## config.mk

```make
export PLATFORM = ihp-sg13g2
export DESIGN_NAME = unified_mem_arbiter_flat
export DESIGN_NICKNAME = d
export VERILOG_FILES = /design/src/rtl/core_mem_pkg.sv /design/src/rtl/unified_mem_arbiter_if.sv /design/src/rtl/arb_starve_ctr.sv /design/src/rtl/unified_mem_arbiter.sv /design/src/flat_wrapper.sv
export SDC_FILE = /design/constraint.sdc
export NUM_CORES = 1
export LEC_CHECK = 0
export CAP_MARGIN = 10
export CORE_MARGIN = 25
export CORE_UTILIZATION = 40
export CTS_CLUSTER_SIZE = 4
export DETAILED_ROUTE_END_ITERATION = 10
export DONT_BUFFER_PORTS = 1
export PLACE_DENSITY = 0.58
export SYNTH_ARGS = -nofsm -noshare
export SYNTH_HDL_FRONTEND = slang
export SYNTH_SLANG_ARGS = --single-unit
```

## constraint.sdc

```tcl
create_clock -name clk_i -period 3 [get_ports clk_i]
set_clock_uncertainty 0.1 [all_clocks]
set_input_delay 0.6 -clock clk_i [delete_from_list [all_inputs] [get_ports clk_i]]
set_output_delay 0.6 -clock clk_i [all_outputs]
set_load 0.02 [all_outputs]
```

## src/rtl/core_mem_pkg.sv

```systemverilog
`default_nettype none
// ----------------------------------------------------------------------------
// core_mem_pkg : response-owner encoding and arbitration defaults
// Rev 1.0
// ----------------------------------------------------------------------------
package core_mem_pkg;

  typedef enum logic [1:0] {
    OWN_NONE = 2'd0,
    OWN_IF   = 2'd1,
    OWN_D    = 2'd2
  } owner_e;

  localparam int STARVE_MAX_DEF = 4;
  localparam int STARVE_CNT_W   = 4;

endpackage
`default_nettype wire

```

## src/rtl/unified_mem_arbiter_if.sv

```systemverilog
`default_nettype none
// ----------------------------------------------------------------------------
// unified_mem_arbiter_if : fetch, data and memory-command bundle of the arbiter
// Rev 1.0
// ----------------------------------------------------------------------------
interface unified_mem_arbiter_if #(
  parameter int ADDR_W = 32,
  parameter int DATA_W = 32
);

  logic              if_req_i;
  logic [ADDR_W-1:0] if_addr_i;
  logic              if_gnt_o;
  logic              if_rvalid_o;
  logic [DATA_W-1:0] if_rdata_o;

  logic                d_req_i;
  logic                d_we_i;
  logic [ADDR_W-1:0]   d_addr_i;
  logic [DATA_W-1:0]   d_wdata_i;
  logic [DATA_W/8-1:0] d_be_i;
  logic                d_gnt_o;
  logic                d_rvalid_o;
  logic [DATA_W-1:0]   d_rdata_o;

  logic                mem_req_o;
  logic                mem_we_o;
  logic [ADDR_W-1:0]   mem_addr_o;
  logic [DATA_W-1:0]   mem_wdata_o;
  logic [DATA_W/8-1:0] mem_be_o;
  logic [DATA_W-1:0]   mem_rdata_i;

  modport slave (
    input  if_req_i, if_addr_i,
    input  d_req_i, d_we_i, d_addr_i, d_wdata_i, d_be_i,
    input  mem_rdata_i,
    output if_gnt_o, if_rvalid_o, if_rdata_o,
    output d_gnt_o, d_rvalid_o, d_rdata_o,
    output mem_req_o, mem_we_o, mem_addr_o, mem_wdata_o, mem_be_o
  );

  modport master (
    output if_req_i, if_addr_i,
    output d_req_i, d_we_i, d_addr_i, d_wdata_i, d_be_i,
    output mem_rdata_i,
    input  if_gnt_o, if_rvalid_o, if_rdata_o,
    input  d_gnt_o, d_rvalid_o, d_rdata_o,
    input  mem_req_o, mem_we_o, mem_addr_o, mem_wdata_o, mem_be_o
  );

endinterface
`default_nettype wire

```

## src/rtl/arb_starve_ctr.sv

```systemverilog
`default_nettype none
// ----------------------------------------------------------------------------
// arb_starve_ctr : data-first priority with a fetch starvation limit
// Rev 1.0
// ----------------------------------------------------------------------------
module arb_starve_ctr
  import core_mem_pkg::*;
#(
  parameter int STARVE_MAX = STARVE_MAX_DEF
) (
  input  logic clk_i,
  input  logic rst_i,
  input  logic if_req_i,
  input  logic d_req_i,
  output logic if_gnt_o,
  output logic d_gnt_o
);

  localparam logic [STARVE_CNT_W-1:0] c_starve_max = STARVE_CNT_W'(STARVE_MAX);

  logic [STARVE_CNT_W-1:0] starve_cnt_q;
  logic [STARVE_CNT_W-1:0] starve_cnt_d;

  always_comb begin
    if_gnt_o     = 1'b0;
    d_gnt_o      = 1'b0;
    starve_cnt_d = starve_cnt_q;
    if (!rst_i) begin
      if (if_req_i && d_req_i) begin
        // Fetch wins only once it has watched STARVE_MAX data grants go by.
        if (starve_cnt_q == c_starve_max) begin
          if_gnt_o = 1'b1;
        end else begin
          d_gnt_o = 1'b1;
        end
      end else begin
        if_gnt_o = if_req_i;
        d_gnt_o  = d_req_i;
      end

      if (!if_req_i || if_gnt_o) begin
        starve_cnt_d = '0;
      end else if (d_gnt_o) begin
        starve_cnt_d = starve_cnt_q + 1'b1;
      end
    end
  end

  always_ff @(posedge clk_i) begin
    if (rst_i) begin
      starve_cnt_q <= '0;
    end else begin
      starve_cnt_q <= starve_cnt_d;
    end
  end

endmodule
`default_nettype wire

```

## src/rtl/unified_mem_arbiter.sv

```systemverilog
`default_nettype none
// ----------------------------------------------------------------------------
// unified_mem_arbiter : shares one single-port memory between fetch and data
// Rev 1.0
// ----------------------------------------------------------------------------
module unified_mem_arbiter
  import core_mem_pkg::*;
#(
  parameter int ADDR_W     = 32,
  parameter int DATA_W     = 32,
  parameter int STARVE_MAX = STARVE_MAX_DEF
) (
  input  logic                 clk_i,
  input  logic                 rst_i,
  unified_mem_arbiter_if.slave bus
);

  logic if_gnt;
  logic d_gnt;

  logic [ADDR_W-1:0]   mem_addr;
  logic [DATA_W-1:0]   mem_wdata;
  logic [DATA_W/8-1:0] mem_be;

  owner_e owner_q;
  owner_e owner_d;

  logic if_rvalid;
  logic d_rvalid;

  arb_starve_ctr #(
    .STARVE_MAX(STARVE_MAX)
  ) u_arb (
    .clk_i    (clk_i),
    .rst_i    (rst_i),
    .if_req_i (bus.if_req_i),
    .d_req_i  (bus.d_req_i),
    .if_gnt_o (if_gnt),
    .d_gnt_o  (d_gnt)
  );

  always_comb begin
    mem_addr  = '0;
    mem_wdata = '0;
    mem_be    = '0;
    if (d_gnt) begin
      mem_addr  = bus.d_addr_i;
      mem_wdata = bus.d_wdata_i;
      mem_be    = bus.d_be_i;
    end else if (if_gnt) begin
      mem_addr = bus.if_addr_i;
    end
  end

  assign bus.if_gnt_o    = if_gnt;
  assign bus.d_gnt_o     = d_gnt;
  assign bus.mem_req_o   = if_gnt | d_gnt;
  assign bus.mem_we_o    = d_gnt & bus.d_we_i;
  assign bus.mem_addr_o  = mem_addr;
  assign bus.mem_wdata_o = mem_wdata;
  assign bus.mem_be_o    = mem_be;

  // Stores complete at grant, so only reads claim next cycle's read data.
  always_comb begin
    owner_d = OWN_NONE;
    if (d_gnt && !bus.d_we_i) begin
      owner_d = OWN_D;
    end else if (if_gnt) begin
      owner_d = OWN_IF;
    end
  end

  always_ff @(posedge clk_i) begin
    if (rst_i) begin
      owner_q <= OWN_NONE;
    end else begin
      owner_q <= owner_d;
    end
  end

  assign if_rvalid       = !rst_i && (owner_q == OWN_IF);
  assign d_rvalid        = !rst_i && (owner_q == OWN_D);
  assign bus.if_rvalid_o = if_rvalid;
  assign bus.d_rvalid_o  = d_rvalid;
  assign bus.if_rdata_o  = if_rvalid ? bus.mem_rdata_i : '0;
  assign bus.d_rdata_o   = d_rvalid  ? bus.mem_rdata_i : '0;

endmodule
`default_nettype wire

```

## src/flat_wrapper.sv

```systemverilog
// flat-port wrapper written by rule: the top's interface ports become plain ports
module unified_mem_arbiter_flat import core_mem_pkg::*;
#(
  parameter int ADDR_W     = 32,
  parameter int DATA_W     = 32,
  parameter int STARVE_MAX = STARVE_MAX_DEF
)
  (clk_i, rst_i, bus_if_req_i, bus_if_addr_i, bus_d_req_i, bus_d_we_i, bus_d_addr_i, bus_d_wdata_i, bus_d_be_i, bus_mem_rdata_i, bus_if_gnt_o, bus_if_rvalid_o, bus_if_rdata_o, bus_d_gnt_o, bus_d_rvalid_o, bus_d_rdata_o, bus_mem_req_o, bus_mem_we_o, bus_mem_addr_o, bus_mem_wdata_o, bus_mem_be_o);
  unified_mem_arbiter_if #(.ADDR_W(ADDR_W), .DATA_W(DATA_W)) bus_i ();
  input  logic clk_i;
  input  logic rst_i;
  input wire logic [$bits(bus_i.if_req_i)-1:0] bus_if_req_i;
  input wire logic [$bits(bus_i.if_addr_i)-1:0] bus_if_addr_i;
  input wire logic [$bits(bus_i.d_req_i)-1:0] bus_d_req_i;
  input wire logic [$bits(bus_i.d_we_i)-1:0] bus_d_we_i;
  input wire logic [$bits(bus_i.d_addr_i)-1:0] bus_d_addr_i;
  input wire logic [$bits(bus_i.d_wdata_i)-1:0] bus_d_wdata_i;
  input wire logic [$bits(bus_i.d_be_i)-1:0] bus_d_be_i;
  input wire logic [$bits(bus_i.mem_rdata_i)-1:0] bus_mem_rdata_i;
  output wire logic [$bits(bus_i.if_gnt_o)-1:0] bus_if_gnt_o;
  output wire logic [$bits(bus_i.if_rvalid_o)-1:0] bus_if_rvalid_o;
  output wire logic [$bits(bus_i.if_rdata_o)-1:0] bus_if_rdata_o;
  output wire logic [$bits(bus_i.d_gnt_o)-1:0] bus_d_gnt_o;
  output wire logic [$bits(bus_i.d_rvalid_o)-1:0] bus_d_rvalid_o;
  output wire logic [$bits(bus_i.d_rdata_o)-1:0] bus_d_rdata_o;
  output wire logic [$bits(bus_i.mem_req_o)-1:0] bus_mem_req_o;
  output wire logic [$bits(bus_i.mem_we_o)-1:0] bus_mem_we_o;
  output wire logic [$bits(bus_i.mem_addr_o)-1:0] bus_mem_addr_o;
  output wire logic [$bits(bus_i.mem_wdata_o)-1:0] bus_mem_wdata_o;
  output wire logic [$bits(bus_i.mem_be_o)-1:0] bus_mem_be_o;
  assign bus_i.if_req_i = bus_if_req_i;
  assign bus_i.if_addr_i = bus_if_addr_i;
  assign bus_i.d_req_i = bus_d_req_i;
  assign bus_i.d_we_i = bus_d_we_i;
  assign bus_i.d_addr_i = bus_d_addr_i;
  assign bus_i.d_wdata_i = bus_d_wdata_i;
  assign bus_i.d_be_i = bus_d_be_i;
  assign bus_i.mem_rdata_i = bus_mem_rdata_i;
  assign bus_if_gnt_o = bus_i.if_gnt_o;
  assign bus_if_rvalid_o = bus_i.if_rvalid_o;
  assign bus_if_rdata_o = bus_i.if_rdata_o;
  assign bus_d_gnt_o = bus_i.d_gnt_o;
  assign bus_d_rvalid_o = bus_i.d_rvalid_o;
  assign bus_d_rdata_o = bus_i.d_rdata_o;
  assign bus_mem_req_o = bus_i.mem_req_o;
  assign bus_mem_we_o = bus_i.mem_we_o;
  assign bus_mem_addr_o = bus_i.mem_addr_o;
  assign bus_mem_wdata_o = bus_i.mem_wdata_o;
  assign bus_mem_be_o = bus_i.mem_be_o;
  unified_mem_arbiter #(.ADDR_W(ADDR_W), .DATA_W(DATA_W), .STARVE_MAX(STARVE_MAX)) u_core (.clk_i(clk_i), .rst_i(rst_i), .bus(bus_i));
endmodule
```

==> impl_results.md, run 1 <==
* Status: finished, final reports clean
* YS warnings at 1
* Count of state elements after synthesis at 6
* Share of cells above drive strength 1 at 0.0382
* Slew margin rel. at 0.873
* Tap cells at 0
* Worst-margin pin slew at 0.318 ns
* RSZ-0062 raised after global routing: no
* CP Cell Sequence: and2_1 -> a21oi_2 -> buf_1 -> buf_1 -> buf_1 -> nand3b_1 -> o21ai_1
* Vias per std cell at around 6.4
* Row cnt at 21
* Clock Latency Late Sink at between 0.15 and 0.2 ns
* Top cell by count, worst path: buf_1
* Worst Reg-to-Reg Cells at 6
* # Max-Cap Violations at 0
* Syn Area/Cell at approximately 11 µm²
* Resized Gates After CTS at 0
* Floorplan core area at approximately 6500 µm²
* Nets at between 400 and 500
* Setup crit end: bus_mem_addr_o[26]
* Die height at approximately 130 µm
* Critical path launch point type: primary input
* Setup ws final at 0.671 ns
* CP Launch Point: bus_if_req_i
* Pins over their fanout limit at 0
* Total clock sinks at 6
* WL final at approximately 12000 µm
* Fill count at between 400 and 500
* Top cells by area, synth: and2_1 (34%), nand3b_1 (15%), nand2b_1 (12%)
* Post-synth cell types at 22
* Req. time, crit path at 2.30 ns
* Post-Syn Area at about 2700 µm²
* Detailed Place HPWL at roughly 11000 µm
* Pre-CTS setup slack at just under 0.7 ns
* Hold/Removal Path Class: flip-flop to flip-flop
* Port Buffers at 0
* Post-synth top area share at 0.341
* TritonRoute pass-1 iters at 5
* Worst R2R End: u_core.owner_q[1]
* Levels on crit path at 7
* Clock-pin slew on the worst setup and hold paths at around 0.03 ns
* Final hold violation count at 0
* Largest net degree at the start of global routing at 70
* Buf/Inv on CP at 3
* Vias in the first global route at about 1.6k
* CP max stage cell: buf_1
* Worst path arrival time at 1.63 ns
* Static Leak at roughly 240 nW
* GP Congestion at between 0.7 and 0.8
* Min Tclk post-route at 2.33 ns
* Boundary pin count at 275
* H-tree lvl count at 1
* Area delta synth->final at 0.334%
* Total global routing overflow at 0
* Finish-stage setup viols at 0
* Hold buffers post-CTS at 0
* First-pass GRT wire length at 16100 µm
* Vias post-DR at around 1.7k
* Max-slew violation count at 0
* Synthesized instance count at roughly 260
* Crit path largest cell delay at 0.19 ns
* Largest area contributor in the netlist: and2_1
* Peak VDD IR at ~1.1 mV
* Final Util at 0.420
* Setup Buffers After CTS at 0
* Gr usage total at 0.0870
* Routed Antenna Nets at 0
* Multi-input gate area at about 2200 µm²
* Root Driver: buf_4
* Fin crit share at 0.776
* Worst path top cell family by delay: buffers and inverters
* ANT cells at 0
* Die area at approximately 18000 µm²
* Setup TNS at 0 ns
* Fmax at approximately 430 MHz
* CTS tree: done
* Max clock buf depth at 2
* Pwr dens at approximately 100 nW/µm²
* Total CTS buffers at 3
* Crit path kind: primary input to output port
* Routed length per instance at 47.2 µm
* Reg2Reg Launch Point: u_core.u_arb.starve_cnt_q[0]
* Worst Path Max Fanout at 8
* Starting DRT DRC Count at about 130
* # DRC at 0
* Die W at approximately 130 µm
* R2R Setup Slk at between 1.5 and 2 ns
* FF/Latch Area at ~300 µm²
* Initial antenna violation count at 0
* Initial Util at 0.419
* Sequential area share after synthesis at 0.108
* CP Capture Type: output port
[worst reg2reg max path: stages (launching register included)]
cell and delay (ns):
dfrbpq_1 0.24, nor3_2 0.09, a21oi_2 0.13, nor2b_2 0.18, buf_1 0.15, buf_1 0.16
nor2b_1 0.12
[layer usage]
layer,wire length [µm],up-vias,global-route usage
Metal3,5520,13,0.136
Metal5,0,-,0
Metal4,51,0,0
Metal2,6790,823,0.221
Metal1,-,828,-
[per-stage QoR]
stage          cells  hold WS (ns)  area (µm²)  power, mW
6_report         262         0.231        2720      0.281
5_1_grt          262         0.258        2720      0.295
4_1_cts          262         0.235        2720      0.283
3_5_place_dp     259         0.226        2680      0.228
3_3_place_gp     259         0.225        2680      0.228
2_1_floorplan    262         0.194        2750      0.218
[cells by family (layout without fill, tap and decap cells)]
| group | after synthesis | count (layout) | share of synthesized area |
|---|---|---|---|
| compound gates | 36 | 36 | 0.124 |
| buf+inv | 30 | 30 | 0.0957 |
| simple gates | 182 | 182 | 0.658 |
| other cells | 1 | 6 | 0.00268 |
| flops | 6 | 6 | 0.108 |
| xor+xnor | 2 | 2 | 0.0107 |
[worst min path at each step]
stage | slack, ns | end | cells past startpoint | start
global route | 0.26 | u_core.u_arb.starve_cnt_q[2] | 2 | u_core.u_arb.starve_cnt_q[2]
finish | 0.23 | u_core.u_arb.starve_cnt_q[2] | 2 | u_core.u_arb.starve_cnt_q[2]
detailed placement | 0.23 | u_core.u_arb.starve_cnt_q[2] | 2 | u_core.u_arb.starve_cnt_q[2]
global placement | 0.23 | u_core.u_arb.starve_cnt_q[2] | 2 | u_core.u_arb.starve_cnt_q[2]
floorplan | 0.19 | u_core.u_arb.starve_cnt_q[2] | 2 | u_core.u_arb.starve_cnt_q[2]
CTS | 0.23 | u_core.u_arb.starve_cnt_q[2] | 2 | u_core.u_arb.starve_cnt_q[2]
[cell type report]
| cell class | count | share of cell area |
|---|---|---|
| Timing Repair Buffer | 22 | 0.0593 |
| Tie cell | 6 | 0.0160 |
| Multi-Input combinational cell | 220 | 0.791 |
| Inverter | 5 | 0.0100 |
| Clock buffer | 3 | 0.0160 |
| Sequential cell | 6 | 0.108 |
[report_power, final]
group	switching [mW]	internal, mW
registers	0.000969	0.110
clock network	0.0175	0.0363
logic	0.0774	0.0386
[registers in the layout, indices dropped and copies added (netlist names)]
name / count
u_core.u_arb.starve_cnt_q: 4
u_core.owner_q: 2
[synth_stat cells]
cell type,instances
nor2_1,4
buf_2,3
nor2b_1,1
xor2_1,1
nand3b_1,32
xnor2_1,1
dfrbpq_1,6
nor2b_2,1
buf_4,4
nand2b_1,35
and2_1,102
buf_1,17
o21ai_1,32
a21oi_1,2
nor3_1,2
inv_1,5
a21oi_2,2
buf_8,1
nor3_2,3
tiehi,1
or2_1,1
nand3_1,1
[placed cells by master, fill, tap and decap left out, drive strengths merged]
master  instances
and2          102
or2             1
o21ai          32
nand2b         35
xor2            1
buf            25
tiehi           6
nand3b         32
inv             5
xnor2           1
dfrbpq          6
nor3            5
nor2b           2
nor2            4
nand3           1
a21oi           4
(Power assumes the default switching activity.)
==> run 2: changes to the inputs <==
Settings changed: PLACE_DENSITY 0.58 to 0.61.
Clock period 3 ns to 2.1 ns, I/O delays scaled along.
==> impl_results.md, run 2 (synthesis results as in run 1) <==
* Hold/Removal Path Class: primary input to flip-flop
* Port Buffers at 0 (unchanged)
* Fill count at 433 (-1.8%)
* Setup Buffers After CTS at 0 (unchanged)
* Min Tclk post-route at approximately 1.9 ns
* Clock-pin slew on the worst setup and hold paths at 0.03 ns (about the same)
* Finish-stage setup viols at 0 (unchanged)
* Nets at 407 (+1.5%)
* Worst R2R End: u_core.owner_q[1]
* Largest regs: u_core.u_arb.starve_cnt_q x4, u_core.owner_q x2
* Die height at 132 µm (unchanged)
* Gr usage total at 0.0880 (+0.00103)
* Row cnt at 21 (unchanged)
* Worst-margin pin slew at 0.315 ns (-0.00364 ns)
* CTS tree: done
* Static Leak at 239 nW (-0.82%)
* Max-slew violation count at 0 (unchanged)
* Critical path launch point type: flip-flop
* Initial Util at 0.419 (unchanged)
* RSZ-0062 raised after global routing: no
* Vias per std cell at 6.34 (-0.12%)
* Clock Latency Late Sink at 0.16 ns (about the same)
* Metal3 wire length at 5170 µm (-6.4%)
* Status: finished, final reports clean
* Final Util at 0.427 (+0.00728)
* CP Capture Type: output port
* Max clock buf depth at 2 (unchanged)
* R2R Setup Slk at 0.86 ns (-0.85 ns)
* WL Metal2 at 7050 µm (+3.9%)
* Req. time, crit path at 1.58 ns (-0.72 ns)
* Fin crit share at 0.922
* Metal4 Wirelength at 150 µm (+190%)
* Worst Path Max Fanout at 8 (unchanged)
* Die area at 17500 µm² (unchanged)
* # DRC at 0 (unchanged)
* Hold buffers post-CTS at 0 (unchanged)
* Vias in the first global route at 1649 (+4.0%)
* Crit path kind: flip-flop to output port
* # Max-Cap Violations at 0 (unchanged)
* Routed Antenna Nets at 0 (unchanged)
* Most common cell after layout, fill and taps aside: and2_1
* Area delta synth->final at 2.07%
* Setup TNS at 0 ns (unchanged)
* WHS Endpoint: u_core.owner_q[1]
* Starting DRT DRC Count at 117 (-8.6%)
* Detailed Place HPWL at 11500 µm (-0.29%)
* Floorplan core area at 6480 µm² (unchanged)
* WL final at 12400 µm (about the same)
* Worst Reg-to-Reg Cells at 6 (unchanged)
* Multi-input gate area at 2150 µm² (unchanged)
* GP Congestion at 0.695 (-1.3%)
* Reg2Reg Launch Point: u_core.u_arb.starve_cnt_q[0]
* Total global routing overflow at 0 (unchanged)
* Largest register FFs at 4 (unchanged)
* TritonRoute pass-1 iters at 5 (unchanged)
* ANT cells at 0 (unchanged)
* Initial antenna violation count at 0 (unchanged)
* Worst path arrival time at 1.42 ns (-0.21 ns)
* Hold_sp: bus_d_we_i
* Pins over their fanout limit at 0 (unchanged)
* Vias post-DR at 1700 (+2.2%)
* Resized Gates After CTS at 0 (unchanged)
* Largest net degree at the start of global routing at 70 (unchanged)
* H-tree lvl count at 1 (unchanged)
* Commonest cells after routing, fill and taps aside: and2_1 (102), nand2b_1 (35), nand3b_1 (32), o21ai_1 (32), buf_1 (25)
* Fmax at roughly 520 MHz
* Boundary pin count at 275 (unchanged)
* Routed length per instance at 46.2 µm (-2.2%)
* Slew margin rel. at 0.874 (+0.00145)
* Reg with most FFs: u_core.u_arb.starve_cnt_q
* FF/Latch Area at 294 µm² (unchanged)
* Total CTS buffers at 3 (unchanged)
* Root Driver: buf_4
* Hold depth at 1 (-1)
* Share of cells above drive strength 1 at 0.0448 (+0.00661)
* Tap cells at 0 (unchanged)
* Die W at 132 µm (unchanged)
* First-pass GRT wire length at 16400 µm (+1.4%)
* Total clock sinks at 6 (unchanged)
* Final hold violation count at 0 (unchanged)
* Pwr dens at 147 nW/µm² (+42%)
* Peak VDD IR at 1.11 mV (-0.85%)
## run 2: area by class of cell
| class | instances | share of cell area |
|---|---|---|
| Inverter | 5 | 0.00983 |
| Multi-Input combinational cell | 220 | 0.777 |
| Clock buffer | 3 | 0.0157 |
| Sequential cell | 6 | 0.106 |
| Tie cell | 6 | 0.0157 |
| Timing Repair Buffer | 28 | 0.0754 |
## run 2: power breakdown
| part | switching [mW] | internal [mW] | total (mW) |
|---|---|---|---|
| Combinational | 0.112 | 0.0572 | 0.169 |
| Clock | 0.0265 | 0.0520 | 0.0786 |
| Sequential | 0.00143 | 0.157 | 0.159 |
| Total | 0.140 | 0.267 | 0.406 |
## run 2: how the worst max path moves through the flow
stage,from,to,slack [ns],depth (start not counted)
after floorplan,bus_if_req_i,bus_mem_wdata_o[15],0.53,6
after global placement,bus_if_req_i,bus_mem_wdata_o[8],0.27,6
after detailed placement,bus_if_req_i,bus_mem_wdata_o[13],0.23,6
after CTS,u_core.u_arb.starve_cnt_q[0],bus_mem_addr_o[29],0.14,5
after global routing,u_core.u_arb.starve_cnt_q[0],bus_mem_addr_o[23],0.04,5
final,u_core.u_arb.starve_cnt_q[0],bus_mem_addr_o[27],0.16,5
## run 2: per-layer routing
metal	part of all wire	up-vias	global-route usage
Metal5	0	-	0
Metal4	0.012	0	0.00105
Metal3	0.42	31	0.132
Metal2	0.57	829	0.230
Metal1	-	840	-
## run 2: critical path, cell delays in order (launching register included)
cell and delay [ns]:
dfrbpq_1 0.22, nor3_2 0.16, a21oi_2 0.11, nand2b_1 0.25, buf_1 0.20, o21ai_1 0.30
## run 2: metrics by stage
step                      total power, mW  std cells  hold WS, ns  area (µm²)  setup slack (ns)
final                               0.406        268        0.213        2770             0.165
after global routing                0.428        268        0.209        2770            0.0420
after CTS                           0.409        268        0.210        2770             0.135
after detailed placement            0.329        265        0.215        2730             0.230
after global placement              0.329        265        0.217        2730             0.269
after floorplan                     0.312        262        0.194        2750             0.525
==> run 3: changes to the inputs <==
Settings changed: CORE_UTILIZATION 40 to 60, PLACE_DENSITY 0.61 to 0.84.
==> impl_results.md, run 3 (synthesis results as in run 1) <==
* Crit path kind: flip-flop to output port
* Hold/Removal Path Class: flip-flop to flip-flop
* Row cnt at 17 (-19%)
* CTS tree: done
* WL Metal2 at 6750 µm (-4.3%)
* Gr usage total at 0.117 (+0.0293)
* Metal3 wire length at 5630 µm (+9.0%)
* Setup TNS at 0 ns (unchanged)
* Critical path launch point type: flip-flop
* Starting DRT DRC Count at 134 (+15%)
* Initial Util at 0.633 (+0.214)
* Min Tclk post-route at 1.89 ns (-0.0498 ns)
* Fin crit share at 0.898 (-0.0237)
* R2R Setup Slk at 1.14 ns (+0.28 ns)
* Share of cells above drive strength 1 at 0.0451 (+0.000337)
* Die height at 117 µm (-11%)
* Hold depth at 2 (+1)
* Clock Latency Late Sink at 0.14 ns (-0.02 ns)
* Nets at 405 (-0.49%)
* RSZ-0062 raised after global routing: no
* Slew margin rel. at 0.879 (+0.00457)
* Root Driver: buf_2
* Peak VDD IR at 0.981 mV (-12%)
* Boundary pin count at 275 (unchanged)
* # Max-Cap Violations at 0 (unchanged)
* Top cell by count, worst path: buf_1
* Most common cell after layout, fill and taps aside: and2_1
* Largest net degree at the start of global routing at 70 (unchanged)
* Setup Buffers After CTS at 0 (unchanged)
* Resized Gates After CTS at 0 (unchanged)
* CP max stage cell: o21ai_1
* Total CTS buffers at 3 (unchanged)
* Routed Antenna Nets at 0 (unchanged)
* Hold buffers post-CTS at 0 (unchanged)
* Status: finished, final reports clean
* Port Buffers at 0 (unchanged)
* Vias per std cell at 6.47 (+2.0%)
* Worst Path Max Fanout at 8 (unchanged)
* CP Cell Sequence: nor3_2 -> a21oi_2 -> nand2b_1 -> buf_1 -> buf_1 -> o21ai_1
* Pins over their fanout limit at 0 (unchanged)
* Req. time, crit path at 1.58 ns (about the same)
* Total global routing overflow at 0 (unchanged)
* Tap cells at 0 (unchanged)
* Die area at 13700 µm² (-22%)
* Max-slew violation count at 0 (unchanged)
* Clock-pin slew on the worst setup and hold paths at 0.04 ns (about the same)
* Area delta synth->final at 0.936%
* CP Capture Type: output port
* Reg with most FFs: u_core.u_arb.starve_cnt_q
* Final cell count without fillers at 266 (-0.75%)
* Worst path top cell family by delay: compound AO/OA/AOI/OAI gates
* Worst R2R End: u_core.owner_q[1]
* Final hold violation count at 0 (unchanged)
* TritonRoute pass-1 iters at 4 (-1)
* CP Launch Point: u_core.u_arb.starve_cnt_q[0]
* Metal4 Wirelength at 244 µm (+63%)
* Total clock sinks at 6 (unchanged)
* Crit path largest cell delay at 0.30 ns (about the same)
* Pwr dens at 138 nW/µm² (-5.8%)
* Floorplan core area at 4290 µm² (-34%)
* Worst Reg-to-Reg Cells at 4 (-2)
* Fmax at 530 MHz (+2.6%)
* Detailed Place HPWL at 11800 µm (+3.1%)
* Finish-stage setup viols at 0 (unchanged)
* WHS Endpoint: u_core.u_arb.starve_cnt_q[2]
* Vias in the first global route at 1629 (-1.2%)
* Worst-margin pin slew at 0.303 ns (-0.0115 ns)
* Worst path arrival time at 1.37 ns (-0.05 ns)
* Reg2Reg Launch Point: u_core.u_arb.starve_cnt_q[0]
* # DRC at 0 (unchanged)
* WL final at 12600 µm (+2.1%)
* Vias post-DR at 1721 (+1.2%)
* Largest register FFs at 4 (unchanged)
* ANT cells at 0 (unchanged)
* Max clock buf depth at 2 (unchanged)
* Buf/Inv on CP at 2 (+1)
* Routed length per instance at 47.5 µm (+2.8%)
* Largest regs: u_core.u_arb.starve_cnt_q x4, u_core.owner_q x2
* Static Leak at 106 nW (-56%)
* H-tree lvl count at 1 (unchanged)
* Die W at 117 µm (-11%)
* Commonest cells after routing, fill and taps aside: and2_1 (102), nand2b_1 (35), nand3b_1 (32), o21ai_1 (32), buf_1 (23)
* Initial antenna violation count at 0 (unchanged)
* Placed cells at 263 (-0.75%)
* First-pass GRT wire length at 16700 µm (+2.4%)
* Hold_sp: u_core.u_arb.starve_cnt_q[2]
* GP Congestion at 0.734 (+5.6%)
==> run 3: worst register-to-register path, stage delays in order, from the launching register on <==
cell,delay (ns)
dfrbpq_1,0.24
nor3_2,0.09
a21oi_2,0.12
nor2b_2,0.18
nor2b_1,0.12
==> run 3: final cells by class <==
| cell class | instances | area (µm²) |
|---|---|---|
| repair buffers | 26 | 194 |
| inverters | 5 | 27.2 |
| flip-flops and latches | 6 | 294 |
| fillers | 255 | 1550 |
| clock buffers | 3 | 27.2 |
| multi-input cells | 220 | 2150 |
| tie cells | 6 | 43.5 |
==> run 3: worst max-delay path by stage <==
| stage | end | slack [ns] | cells past startpoint |
|---|---|---|---|
| after floorplan | bus_mem_wdata_o[15] | 0.53 | 6 |
| after global placement | bus_mem_addr_o[27] | 0.35 | 6 |
| after detailed placement | bus_mem_addr_o[2] | 0.32 | 6 |
| after CTS | bus_mem_addr_o[2] | 0.22 | 6 |
| after global routing | bus_mem_addr_o[2] | 0.09 | 6 |
| final | bus_mem_addr_o[27] | 0.21 | 6 |
==> run 3: metrics by stage <==
stage	total power, mW	utilization	hold WS, ns	setup WS, ns	cell area, µm²
final	0.379	0.639	0.229	0.214	2740
after global routing	0.401	0.639	0.221	0.0921	2740
after CTS	0.381	0.639	0.228	0.220	2740
after detailed placement	0.328	0.632	0.220	0.323	2710
after global placement	0.326	0.632	0.217	0.347	2710
after floorplan	0.312	-	0.194	0.525	2750
==> run 3: power by group <==
group / switching, mW / total (mW) / internal (mW)
clock: 0.0235 / 0.0516 / 0.0280
combinational: 0.112 / 0.169 / 0.0568
sequential: 0.00140 / 0.159 / 0.157
total: 0.137 / 0.379 / 0.242
==> run 3: per-layer routing <==
metal / share of wire / GRT usage / up-vias
Metal1: - / - / 834
Metal4: 0.019 / 0 / 0
Metal5: 0 / 0 / -
Metal2: 0.53 / 0.299 / 838
Metal3: 0.45 / 0.183 / 49
